## config.mk

```make
export PLATFORM = asap7
export DESIGN_NAME = alu_req_arbiter
export DESIGN_NICKNAME = d
export VERILOG_FILES = /design/src/rtl/alu_req_arbiter.sv
export SDC_FILE = /design/constraint.sdc
export NUM_CORES = 1
export LEC_CHECK = 0
export ABC_AREA = 1
export BUFFER_PORTS_ARGS = -buffer_cell BUFx2_ASAP7_75t_R
export CORE_MARGIN = 1
export CORE_UTILIZATION = 51
export CORNER = TC
export CTS_CLUSTER_SIZE = 40
export DETAILED_ROUTE_END_ITERATION = 8
export PLACE_DENSITY = 0.78
export SYNTH_ARGS = -nofsm -noshare
export SYNTH_HDL_FRONTEND = slang
export SYNTH_SLANG_ARGS = --single-unit
export TNS_END_PERCENT = 5
```

## constraint.sdc

```tcl
# times in ps, capacitances in fF
create_clock -name CLK -period 400 [get_ports CLK]
set_clock_uncertainty 5 [all_clocks]
set_input_delay 0 -clock CLK [delete_from_list [all_inputs] [get_ports CLK]]
set_output_delay 0 -clock CLK [all_outputs]
set_load 1 [all_outputs]
```

## src/rtl/alu_req_arbiter.sv

```systemverilog
// Round-robin front end that shares one registered ALU between two valid/ready requesters
// and returns each result, or an early error, on a single ID-tagged response channel.
module alu_req_arbiter #(
  parameter int DATA_WIDTH = 8,
  parameter int FUNC_WIDTH = 4
) (
  input  logic                    CLK,
  input  logic                    RST,
  input  logic                    REQ0_VALID,
  input  logic [DATA_WIDTH-1:0]   REQ0_A,
  input  logic [DATA_WIDTH-1:0]   REQ0_B,
  input  logic [FUNC_WIDTH-1:0]   REQ0_FUN,
  output logic                    REQ0_READY,
  input  logic                    REQ1_VALID,
  input  logic [DATA_WIDTH-1:0]   REQ1_A,
  input  logic [DATA_WIDTH-1:0]   REQ1_B,
  input  logic [FUNC_WIDTH-1:0]   REQ1_FUN,
  output logic                    REQ1_READY,
  output logic                    ALU_EN,
  output logic [DATA_WIDTH-1:0]   ALU_A,
  output logic [DATA_WIDTH-1:0]   ALU_B,
  output logic [FUNC_WIDTH-1:0]   ALU_FUN,
  input  logic [2*DATA_WIDTH-1:0] ALU_OUT,
  input  logic                    ALU_VLD,
  output logic                    RSP_VALID,
  input  logic                    RSP_READY,
  output logic [2*DATA_WIDTH-1:0] RSP_DATA,
  output logic                    RSP_ID,
  output logic                    RSP_ERR
);

  localparam logic [1:0] IDLE  = 2'd0;
  localparam logic [1:0] ISSUE = 2'd1;
  localparam logic [1:0] WAIT  = 2'd2;
  localparam logic [1:0] RESP  = 2'd3;

  localparam logic [FUNC_WIDTH-1:0] FUN_DIV = FUNC_WIDTH'(3);
  localparam logic [FUNC_WIDTH-1:0] FUN_BAD = {FUNC_WIDTH{1'b1}};

  logic [1:0]              state;
  logic                    last_id;
  logic                    grant;
  logic                    xfer;
  logic [DATA_WIDTH-1:0]   sel_a;
  logic [DATA_WIDTH-1:0]   sel_b;
  logic [FUNC_WIDTH-1:0]   sel_fun;
  logic                    sel_err;
  logic                    vld_q;
  logic [2*DATA_WIDTH-1:0] out_q;

  // On contention the requester that was not served last wins; last_id resets to 1 so REQ0 leads.
  always_comb begin
    grant = 1'b0;
    if (REQ0_VALID && REQ1_VALID) begin
      grant = ~last_id;
    end else if (REQ1_VALID) begin
      grant = 1'b1;
    end
  end

  assign REQ0_READY = RST && (state == IDLE) && !grant && REQ0_VALID;
  assign REQ1_READY = RST && (state == IDLE) &&  grant && REQ1_VALID;
  assign xfer       = REQ0_READY || REQ1_READY;

  assign sel_a   = grant ? REQ1_A   : REQ0_A;
  assign sel_b   = grant ? REQ1_B   : REQ0_B;
  assign sel_fun = grant ? REQ1_FUN : REQ0_FUN;
  assign sel_err = ((sel_fun == FUN_DIV) && (sel_b == '0)) || (sel_fun == FUN_BAD);

  // The ALU result passes through a retiming stage that only arms while waiting,
  // so a stray ALU_VLD outside WAIT can never be mistaken for the current result.
  always_ff @(posedge CLK or negedge RST) begin
    if (!RST) begin
      state     <= IDLE;
      last_id   <= 1'b1;
      vld_q     <= 1'b0;
      out_q     <= '0;
      ALU_EN    <= 1'b0;
      ALU_A     <= '0;
      ALU_B     <= '0;
      ALU_FUN   <= '0;
      RSP_VALID <= 1'b0;
      RSP_DATA  <= '0;
      RSP_ID    <= 1'b0;
      RSP_ERR   <= 1'b0;
    end else begin
      vld_q  <= ALU_VLD && (state == WAIT);
      out_q  <= ALU_OUT;
      ALU_EN <= 1'b0;
      case (state)
        IDLE: begin
          if (xfer) begin
            last_id <= grant;
            RSP_ID  <= grant;
            if (sel_err) begin
              state     <= RESP;
              RSP_VALID <= 1'b1;
              RSP_ERR   <= 1'b1;
              RSP_DATA  <= '0;
            end else begin
              state   <= ISSUE;
              ALU_EN  <= 1'b1;
              ALU_A   <= sel_a;
              ALU_B   <= sel_b;
              ALU_FUN <= sel_fun;
            end
          end
        end
        ISSUE: state <= WAIT;
        WAIT: begin
          if (vld_q) begin
            state     <= RESP;
            RSP_VALID <= 1'b1;
            RSP_DATA  <= out_q;
            RSP_ERR   <= 1'b0;
          end
        end
        RESP: begin
          if (RSP_READY) begin
            state     <= IDLE;
            RSP_VALID <= 1'b0;
          end
        end
        default: state <= IDLE;
      endcase
    end
  end

endmodule

```

==> results of run 1 <==
==> through the flow <==
| step | utilization | power [mW] | setup WS, ps | instances |
|---|---|---|---|---|
| after floorplan | - | 0.5718 | 44.85 | 430 |
| after global placement | 0.6571 | 0.6682 | 48.22 | 600 |
| after detailed placement | 0.6571 | 0.6751 | 38.83 | 600 |
| after CTS | 0.7745 | 0.8326 | 33.11 | 741 |
| after global routing | 0.8072 | 0.8769 | 8.656 | 782 |
| final | 0.8072 | 0.8448 | 27.89 | 782 |
==> layout make-up <==
class                           instances  area, sq um  area share
Clock buffer                           12        1.268     0.01720
Multi-Input combinational cell        224        20.75      0.2814
Sequential cell                        60        22.74      0.3085
Inverter                               73        3.251     0.04410
Tap cell                               70        2.041     0.02768
Tie cell                               60        2.624     0.03559
Clock inverter                          4       0.3353    0.004548
Timing Repair Buffer                  279        20.72      0.2810
==> Yosys cell counts <==
cell	count	area share
BUFx4f	1	0.0024
BUFx2	5	0.0076
BUFx6f	5	0.015
OA22x2	1	0.0030
TIEHIx1	1	0.00091
AO21x1	11	0.020
OA21x2	2	0.0042
NAND2x2	1	0.0030
NAND2x1	128	0.23
AOI21x1	4	0.0097
BUFx3	2	0.0036
NOR2x1	32	0.058
DFFASRHQNx1	60	0.47
OAI21x1	28	0.068
AND3x1	6	0.011
NOR3x1	1	0.0033
AND2x2	10	0.018
INVx2	4	0.0048
INVx1	69	0.063
==> power breakdown <==
group	leakage (nW)	total [mW]	internal, mW	switching [mW]
clock network	1.92	0.129	0.0585	0.0704
registers	10.1	0.286	0.247	0.0392
logic	39.7	0.430	0.186	0.243
==> sequential cells by signal (all words and copies together) (netlist names), 2 cells and up <==
signal	count
ALU_B	8
ALU_A	8
ALU_FUN	4
RSP_DATA	16
out_q	16
state	2
==> worst min path at each step <==
stage	to	slack (ps)	cells past startpoint
5_1_grt	ALU_A[2]$_DFFE_PN0P_	-0.3	6
3_5_place_dp	out_q[4]$_DFF_PN0_	0.5	1
3_3_place_gp	out_q[4]$_DFF_PN0_	0.4	1
2_1_floorplan	last_id$_DFFE_PN1P_	-32	0
6_report	ALU_B[2]$_DFFE_PN0P_	2	7
4_1_cts	out_q[9]$_DFF_PN0_	-41	3
==> worst max-delay path, cell delays in order (launching register included) <==
cell and delay (ps):
DFFASRHQNx1 69, OAI21x1 24, BUFx6f 32, NAND2x1 17, OAI21x1 14, BUFx2 25, INVx2 9, NOR3x1 20
AOI21x1 21, AOI21x1 43, BUFx6f 39, NAND2x1 13, NAND2x1 12
==> logic make-up after synthesis <==
group / Yosys count / share of synthesized area
AOI/OAI and AO/OA: 46 / 0.1047
buffers and inverters: 86 / 0.09625
DFF: 60 / 0.4722
other: 1 / 0.0009080
and+or+nand+nor: 178 / 0.3260
==> metal layers <==
metal	vias up	global-route usage
M1	1695	-
M2	2232	0.1781
M3	233	0.2193
M4	79	0.03968
M5	0	0.04352
M6	0	0
M7	-	0
==> cells in the final DEF (no fill, tap or decap), types with 2 or more instances in the layout <==
cell type    Yosys  routed
AND2x2          10      10
INVx2            4       4
AND3x1           6       6
BUFx2            5     278
OA21x2           2       2
BUFx10           0       3
TIEHIx1          1      60
DFFASRHQNx1     60      60
AO21x1          11      11
BUFx3            2       6
NAND2x1        128     128
BUFx6f           5       4
INVx1           69      69
INVx3            0       2
NOR2x1          32      32
AOI21x1          4       4
OAI21x1         28      28
==> metrics.txt, run 1 <==
status finished, final reports clean; Sink Count 60; register-to-register setup slack 28 ps; Cell Area, Placed 60.03 sq um; drt pass-1 iters 4; vias after detailed routing 4239; Clock Tree Root BUFx2; vias in the first global route 4038; Slew Limit Fails 0; Netlist Area Pre-Place 48.17 sq um; Critical Path End Type flop; IO buf count 103; first-pass GRT wire length 1736 um; Initial DRC Count 74; post-CTS sizing 0; synthesized area per cell 0.1298 sq um; worst r2r dst RSP_DATA[2]$_DFFE_PN0P_; Detail Route Antenna Nets 0; Area growth syn-to-layout 53.06%; Total Wirelength 1169 um; total congestion overflow 0; origin of the critical flop-to-flop path last_id$_DFFE_PN1P_; Total GRT Usage 0.09860; Die Width 11.72 um; hold_buf cts 125; Least-Margin Pin Slew 177.0 ps; Worst Hold Launch REQ0_B[2]; DIE AREA 137.3 sq um; WL/cell 1.495 um; cell area after layout 73.73 sq um; M3 wire len 643 um; vias per cell 5.421; max layer used M5; Warnings, synthesis 1; cell count after synthesis 371; CTS tree built; core area 91.34 sq um; Yosys cell types 19; crit path to RSP_DATA[2]$_DFFE_PN0P_; Routed M2 length 350 um; Seq/Total Area, Yosys 0.4722; Worst Setup SP last_id$_DFFE_PN1P_; Min Hold Slack 1.860 ps; Final GP Congestion 0.5223; critical path class flop to flop; LEAKAGE 51.79 nW; clk slew on worst S/H paths 34 ps; Slew HR 0.4468; Initial Utilization 0.5274; Worst EP required 438 ps; CP Data Arrival Time 410 ps; CTS H-tree lvls 3; antenna cells 0; Vert. Die Dim 11.72 um; Residual DRC 0; postcts setup bufs 0; Max Buffers Root-to-Sink 2; max-cap check violation count 0; clock period minus worst slack 372.1 ps; worst skew pair latency 63 ps; Hold Path Class primary input to flop; TNS Setup 0 ps; # IOs 104; Routed M4 length 105 um; row count 35; share of cells above drive strength 1 0.4396; Num CTS Buffers 9; RSZ-0062 raised after global routing no; count of final setup violators 0; R2R cell count 12; Peak VDD IR 4.548 mV; nets 769; Startpoint Class flop; crit share post-route 0.9303; cell area power density 11460 nW/um^2; largest net degree at the start of global routing 61; crit path max fanout 19; Hold Vio Cnt, Final 0; # fillers 424; Final HPWL DP 711.6 um; FF+latch count, synth 60; Max Clk Rate 2687 MHz
(Power assumes the default switching activity.)
==> run 2: changes to the inputs <==
--- a/config.mk
+++ b/config.mk
@@ -13,6 +13,7 @@
 export CTS_CLUSTER_SIZE = 40
 export DETAILED_ROUTE_END_ITERATION = 8
 export PLACE_DENSITY = 0.78
+export RECOVER_POWER = 100
 export SYNTH_ARGS = -nofsm -noshare
 export SYNTH_HDL_FRONTEND = slang
 export SYNTH_SLANG_ARGS = --single-unit
==> constraint.sdc (replaced) <==
# times in ps, capacitances in fF
create_clock -name CLK -period 464 [get_ports CLK]
set_clock_uncertainty 5 [all_clocks]
set_input_delay 0 -clock CLK [delete_from_list [all_inputs] [get_ports CLK]]
set_output_delay 0 -clock CLK [all_outputs]
set_load 1 [all_outputs]
==> metrics.txt, run 2 (synthesis results as in run 1) <==
Die Width 11.72 um (unchanged); core area 91.34 sq um (unchanged); largest net degree at the start of global routing 61 (unchanged); CP Data Arrival Time 479 ps (was 410 ps); Clock Tree Root BUFx2 (unchanged); Min Hold Slack 3.505 ps (was 1.860 ps); worst-path cell chain INVx1 -> AOI21x1 -> BUFx2 -> NAND2x1 -> NAND2x1 -> NOR2x1 -> NAND2x1 -> NOR2x1 -> AOI21x1 -> AOI21x1 -> BUFx2 -> NAND2x1 -> NAND2x1 (was OAI21x1 -> BUFx6f -> NAND2x1 -> OAI21x1 -> BUFx2 -> INVx2 -> NOR3x1 -> AOI21x1 -> AOI21x1 -> BUFx6f -> NAND2x1 -> NAND2x1); Total Wirelength 1151 um (was 1169 um); crit share post-route 0.9269 (was 0.9303); cell area after layout 73.47 sq um (was 73.73 sq um); # IOs 104 (unchanged); Total Power 0.7243 mW (was 0.8448 mW); Worst EP required 513 ps (was 438 ps); max layer used M5 (unchanged); status finished, final reports clean (unchanged); postcts setup bufs 0 (unchanged); Least-Margin Pin Slew 264.0 ps (was 177.0 ps); Max Clk Rate 2325 MHz (was 2687 MHz); leading cell types in the layout, fill and taps excluded 284 x BUFx2, 128 x NAND2x1, 69 x INVx1 (was 278 x BUFx2, 128 x NAND2x1, 69 x INVx1); nets 769 (unchanged); Initial DRC Count 94 (was 74); row count 35 (unchanged); TNS Setup 0 ps (unchanged); WL/cell 1.474 um (was 1.495 um); Residual DRC 0 (unchanged); Routed M2 length 371 um (was 350 um); LEAKAGE 51.16 nW (was 51.79 nW); drt pass-1 iters 3 (was 4); Worst path max stage delay 72 ps (was 69 ps); vias in the first global route 4044 (was 4038); total congestion overflow 0 (unchanged); count of final setup violators 0 (unchanged); first-pass GRT wire length 1741 um (was 1736 um); CP Buf/Inv Count 3 (was 4); Crit path max-delay family simple AND/OR/NAND/NOR gates (was buffers and inverters); max-cap check violation count 0 (unchanged); Largest regs RSP_DATA x16, out_q x16 (unchanged); Num CTS Buffers 9 (unchanged); CTS tree built (unchanged); share of cells above drive strength 1 0.4388 (was 0.4396); RSZ-0062 raised after global routing no (unchanged); vias per cell 5.348 (was 5.421); Total GRT Usage 0.09764 (was 0.09860); Cell Area, Placed 59.85 sq um (was 60.03 sq um); cell area power density 9859 nW/um^2 (was 11460 nW/um^2); # fillers 445 (was 424); Slew Limit Fails 0 (unchanged); Vert. Die Dim 11.72 um (unchanged); Hold Path Class primary input to flop (unchanged); crit path max fanout 16 (was 19); IO buf count 103 (unchanged); Final HPWL DP 706.2 um (was 711.6 um); CP max-delay cell AOI21x1 (was DFFASRHQNx1); clock period minus worst slack 430.1 ps (was 372.1 ps); Area growth syn-to-layout 52.51% (was 53.06%); critical path class flop to flop (unchanged); Critical Path Most Common Cell NAND2x1 (unchanged); Detail Route Antenna Nets 0 (unchanged); worst skew pair latency 62 ps (was 63 ps); Hold Vio Cnt, Final 0 (unchanged); M3 wire len 610 um (was 643 um); Initial Utilization 0.5274 (unchanged); Startpoint Class flop (unchanged); slack of the critical path 33.91 ps (was 27.89 ps); Critical Path End Type flop (unchanged); antenna cells 0 (unchanged); Finished Layout Cells 781 (was 782); vias after detailed routing 4177 (was 4239); Peak VDD IR 4.692 mV (was 4.548 mV); Sink Count 60 (unchanged); pre-CTS worst setup slack 61.56 ps (was 38.83 ps); CTS H-tree lvls 3 (unchanged); Final GP Congestion 0.5380 (was 0.5223); DIE AREA 137.3 sq um (unchanged); Max Buffers Root-to-Sink 2 (unchanged); Routed M4 length 93 um (was 105 um); Slew HR 0.1750 (was 0.4468); Placed Cells 600 (unchanged); utilization after layout 0.8043 (was 0.8072); most common cell after layout, fill and taps aside BUFx2 (unchanged); clk slew on worst S/H paths 30 ps (was 34 ps)
## run 2: final timing paths
check | startpoint | to | slack (ps) | depth (start not counted)
worst max-delay path | last_id$_DFFE_PN1P_ | RSP_DATA[7]$_DFFE_PN0P_ | 34 | 13
worst min-delay path | REQ0_A[0] | ALU_A[0]$_DFFE_PN0P_ | 4 | 6
worst max register to register | last_id$_DFFE_PN1P_ | RSP_DATA[7]$_DFFE_PN0P_ | 34 | 13
worst min register to register | ALU_B[1]$_DFFE_PN0P_ | ALU_B[1]$_DFFE_PN0P_ | 50 | 1
max in group asynchronous | RST | last_id$_DFFE_PN1P_ | 304 | 4
min in group asynchronous | RST | RSP_DATA[5]$_DFFE_PN0P_ | 34 | 4
## run 2: worst register-to-register path, delay by kind of cell (launching register included)
kind	cells	stage delay [ps]
buffers and inverters	3	117
flip-flops	1	67
AND/OR/NAND/NOR	7	125
AO/OA/AOI/OAI	3	110
## run 2: cell type report
cell class,count,area [sq um],area share
Multi-Input combinational cell,224,20.75,0.2824
Clock inverter,2,0.1604,0.002183
Tap cell,70,2.041,0.02778
Inverter,73,3.251,0.04425
Sequential cell,60,22.74,0.3096
Timing Repair Buffer,279,20.46,0.2784
Tie cell,60,2.624,0.03572
Clock buffer,13,1.443,0.01965
## run 2: timing repair
action / in CTS / in global routing
hold buffers: 124 / 42
hold endpoints to repair: 101 / 16
setup endpoints to repair: 0 / 0
gates resized for setup: 0 / 0
## run 2: power breakdown
part	switching [mW]	internal, mW
logic	0.209	0.158
registers	0.0333	0.213
clock network	0.0560	0.0553
## run 2: metal layers
layer / track usage / vias up
M7: 0 / -
M6: 0 / 0
M5: 0.04230 / 0
M4: 0.02851 / 66
M3: 0.2092 / 253
M2: 0.1967 / 2164
M1: - / 1694
==> run 3: changes to the inputs <==
--- a/config.mk
+++ b/config.mk
@@ -8,11 +8,13 @@
 export ABC_AREA = 1
 export BUFFER_PORTS_ARGS = -buffer_cell BUFx2_ASAP7_75t_R
 export CORE_MARGIN = 1
-export CORE_UTILIZATION = 51
+export CORE_UTILIZATION = 45
 export CORNER = TC
+export CTS_BUF_LIST = BUFx4_ASAP7_75t_R BUFx8_ASAP7_75t_R
 export CTS_CLUSTER_SIZE = 40
 export DETAILED_ROUTE_END_ITERATION = 8
-export PLACE_DENSITY = 0.78
+export GPL_TIMING_DRIVEN = 0
+export PLACE_DENSITY = 0.7
 export RECOVER_POWER = 100
 export SYNTH_ARGS = -nofsm -noshare
 export SYNTH_HDL_FRONTEND = slang
==> metrics.txt, run 3 (synthesis results as in run 1) <==
status complete, but fails checks (was finished, final reports clean); violated checks negative hold slack; CTS tree built (unchanged); Max Buffers Root-to-Sink 2 (unchanged); Least-Margin Pin Slew 274.0 ps (was 264.0 ps); Final HPWL DP 713.6 um (was 706.2 um); IO buf count 103 (unchanged); Residual DRC 0 (unchanged); CP Data Arrival Time 455 ps (was 479 ps); count of final setup violators 0 (unchanged); post-CTS sizing 0 (unchanged); row count 38 (was 35); Sink Count 60 (unchanged); RSZ-0062 raised after global routing no (unchanged); # IOs 104 (unchanged); antenna cells 0 (unchanged); Vert. Die Dim 12.35 um (was 11.72 um); multi-input logic area 20.75 sq um (unchanged); hold_buf cts 126 (was 124); first-pass GRT wire length 1721 um (was 1741 um); worst skew pair latency 61 ps (was 62 ps); Max Clk Rate 2399 MHz (was 2325 MHz); register-to-register setup slack 47 ps (was 34 ps); largest net degree at the start of global routing 62 (was 61); Hold Vio Cnt, Final 2 (was 0); Largest regs RSP_DATA x16, out_q x16 (unchanged); Seq. cell area 22.74 sq um (unchanged); Initial Utilization 0.4552 (was 0.5274); leading cell types in the layout, fill and taps excluded 264 x BUFx2, 128 x NAND2x1, 69 x INVx1 (was 284 x BUFx2, 128 x NAND2x1, 69 x INVx1); drt pass-1 iters 3 (unchanged); vias in the first global route 3948 (was 4044); critical path class flop to flop (unchanged); Clock Tree Root BUFx4 (was BUFx2); clock period minus worst slack 416.8 ps (was 430.1 ps); LEAKAGE 50.82 nW (was 51.16 nW); core area 105.8 sq um (was 91.34 sq um); Slew Limit Fails 0 (unchanged); Total Wirelength 1060 um (was 1151 um); Finished Layout Cells 778 (was 781); DIE AREA 152.4 sq um (was 137.3 sq um); vias per cell 5.166 (was 5.348); # fillers 565 (was 445); max-cap check violation count 0 (unchanged); WL/cell 1.362 um (was 1.474 um); Placed Cells 609 (was 600); clk slew on worst S/H paths 20 ps (was 30 ps); Critical Path End Type flop (unchanged); Num CTS Buffers 9 (unchanged); TNS Setup 0 ps (unchanged); Min Hold Slack -1.825 ps (was 3.505 ps); Startpoint Class flop (unchanged); Total GRT Usage 0.08697 (was 0.09764); Slew HR 0.1438 (was 0.1750); Peak VDD IR 4.364 mV (was 4.692 mV); vias after detailed routing 4019 (was 4177); Initial DRC Count 47 (was 94); crit path max fanout 10 (was 16); nets 759 (was 769); Hold Path Class primary input to asynchronous set/reset pin (was primary input to flop); total congestion overflow 0 (unchanged); Die Width 12.35 um (was 11.72 um); postcts setup bufs 0 (unchanged); CTS H-tree lvls 3 (unchanged); Area growth syn-to-layout 51.91% (was 52.51%); Final GP Congestion 0.5252 (was 0.5380); crit share post-route 0.8982 (was 0.9269); most common cell after layout, fill and taps aside BUFx2 (unchanged); Detail Route Antenna Nets 0 (unchanged); cell area power density 9911 nW/um^2 (was 9859 nW/um^2); share of cells above drive strength 1 0.4316 (was 0.4388); Worst EP required 502 ps (was 513 ps)
==> run 3: cell types whose count changed in the layout (fill, tap and decap cells not counted), sizes merged <==
cell  previous run  this run
BUF            292       281
INV             75        77
==> run 3: where the power goes <==
part           switching, mW  internal [mW]
combinational          0.209          0.161
sequential            0.0310          0.214
clock                 0.0548         0.0557
==> run 3: area by class of cell <==
class	instances	area share
Buffer	13	0.01753
Clock buffer	12	0.01873
Clock inverter	4	0.003786
Inverter	73	0.04443
Multi-Input combinational cell	224	0.2835
Sequential cell	60	0.3108
Tap cell	76	0.03028
Tie cell	60	0.03586
Timing Repair Buffer	256	0.2550
==> run 3: stage by stage <==
stage	power [mW]	worst slack, ps	util	instance area (sq um)	hold slack [ps]
6_report	0.7253	47.22	0.6915	73.18	-1.825
3_5_place_dp	0.5888	55.18	0.5715	60.48	0.4711
3_3_place_gp	0.5835	57.18	0.5715	60.48	0.3943
5_1_grt	0.7578	25.81	0.6915	73.18	0.07677
4_1_cts	0.7257	67.16	0.6739	71.31	-33.43
2_1_floorplan	0.4929	108.8	-	50.75	-31.67
==> run 3: worst max-delay path: stages (launching register included) <==
cell and delay (ps):
DFFASRHQNx1 67, INVx1 20, AOI21x1 33, BUFx2 51
NAND2x1 21, NAND2x1 12, NAND2x1 15, NOR2x1 13
NAND2x1 16, OAI21x1 17, OAI21x1 56, BUFx6f 41
NAND2x1 14, NAND2x1 14
==> run 3: worst paths after layout <==
path / from / depth (start not counted) / end
setup reg to reg: last_id$_DFFE_PN1P_ / 13 / RSP_DATA[9]$_DFFE_PN0P_
min in group CLK: REQ0_VALID / 4 / RSP_ID$_DFFE_PN0P_
max in group asynchronous: RST / 2 / last_id$_DFFE_PN1P_
setup / recovery: last_id$_DFFE_PN1P_ / 13 / RSP_DATA[9]$_DFFE_PN0P_
hold / removal: RST / 2 / out_q[3]$_DFF_PN0_
hold reg to reg: ALU_FUN[0]$_DFFE_PN0P_ / 1 / ALU_FUN[0]$_DFFE_PN0P_
==> run 3: layer usage <==
layer | vias up | routed length [um] | GRT usage
M1 | 1675 | - | -
M2 | 2087 | 373 | 0.1752
M3 | 195 | 538 | 0.1832
M4 | 62 | 86 | 0.03466
M5 | 0 | 61 | 0.03284
M6 | 0 | 0 | 0
M7 | - | 0 | 0
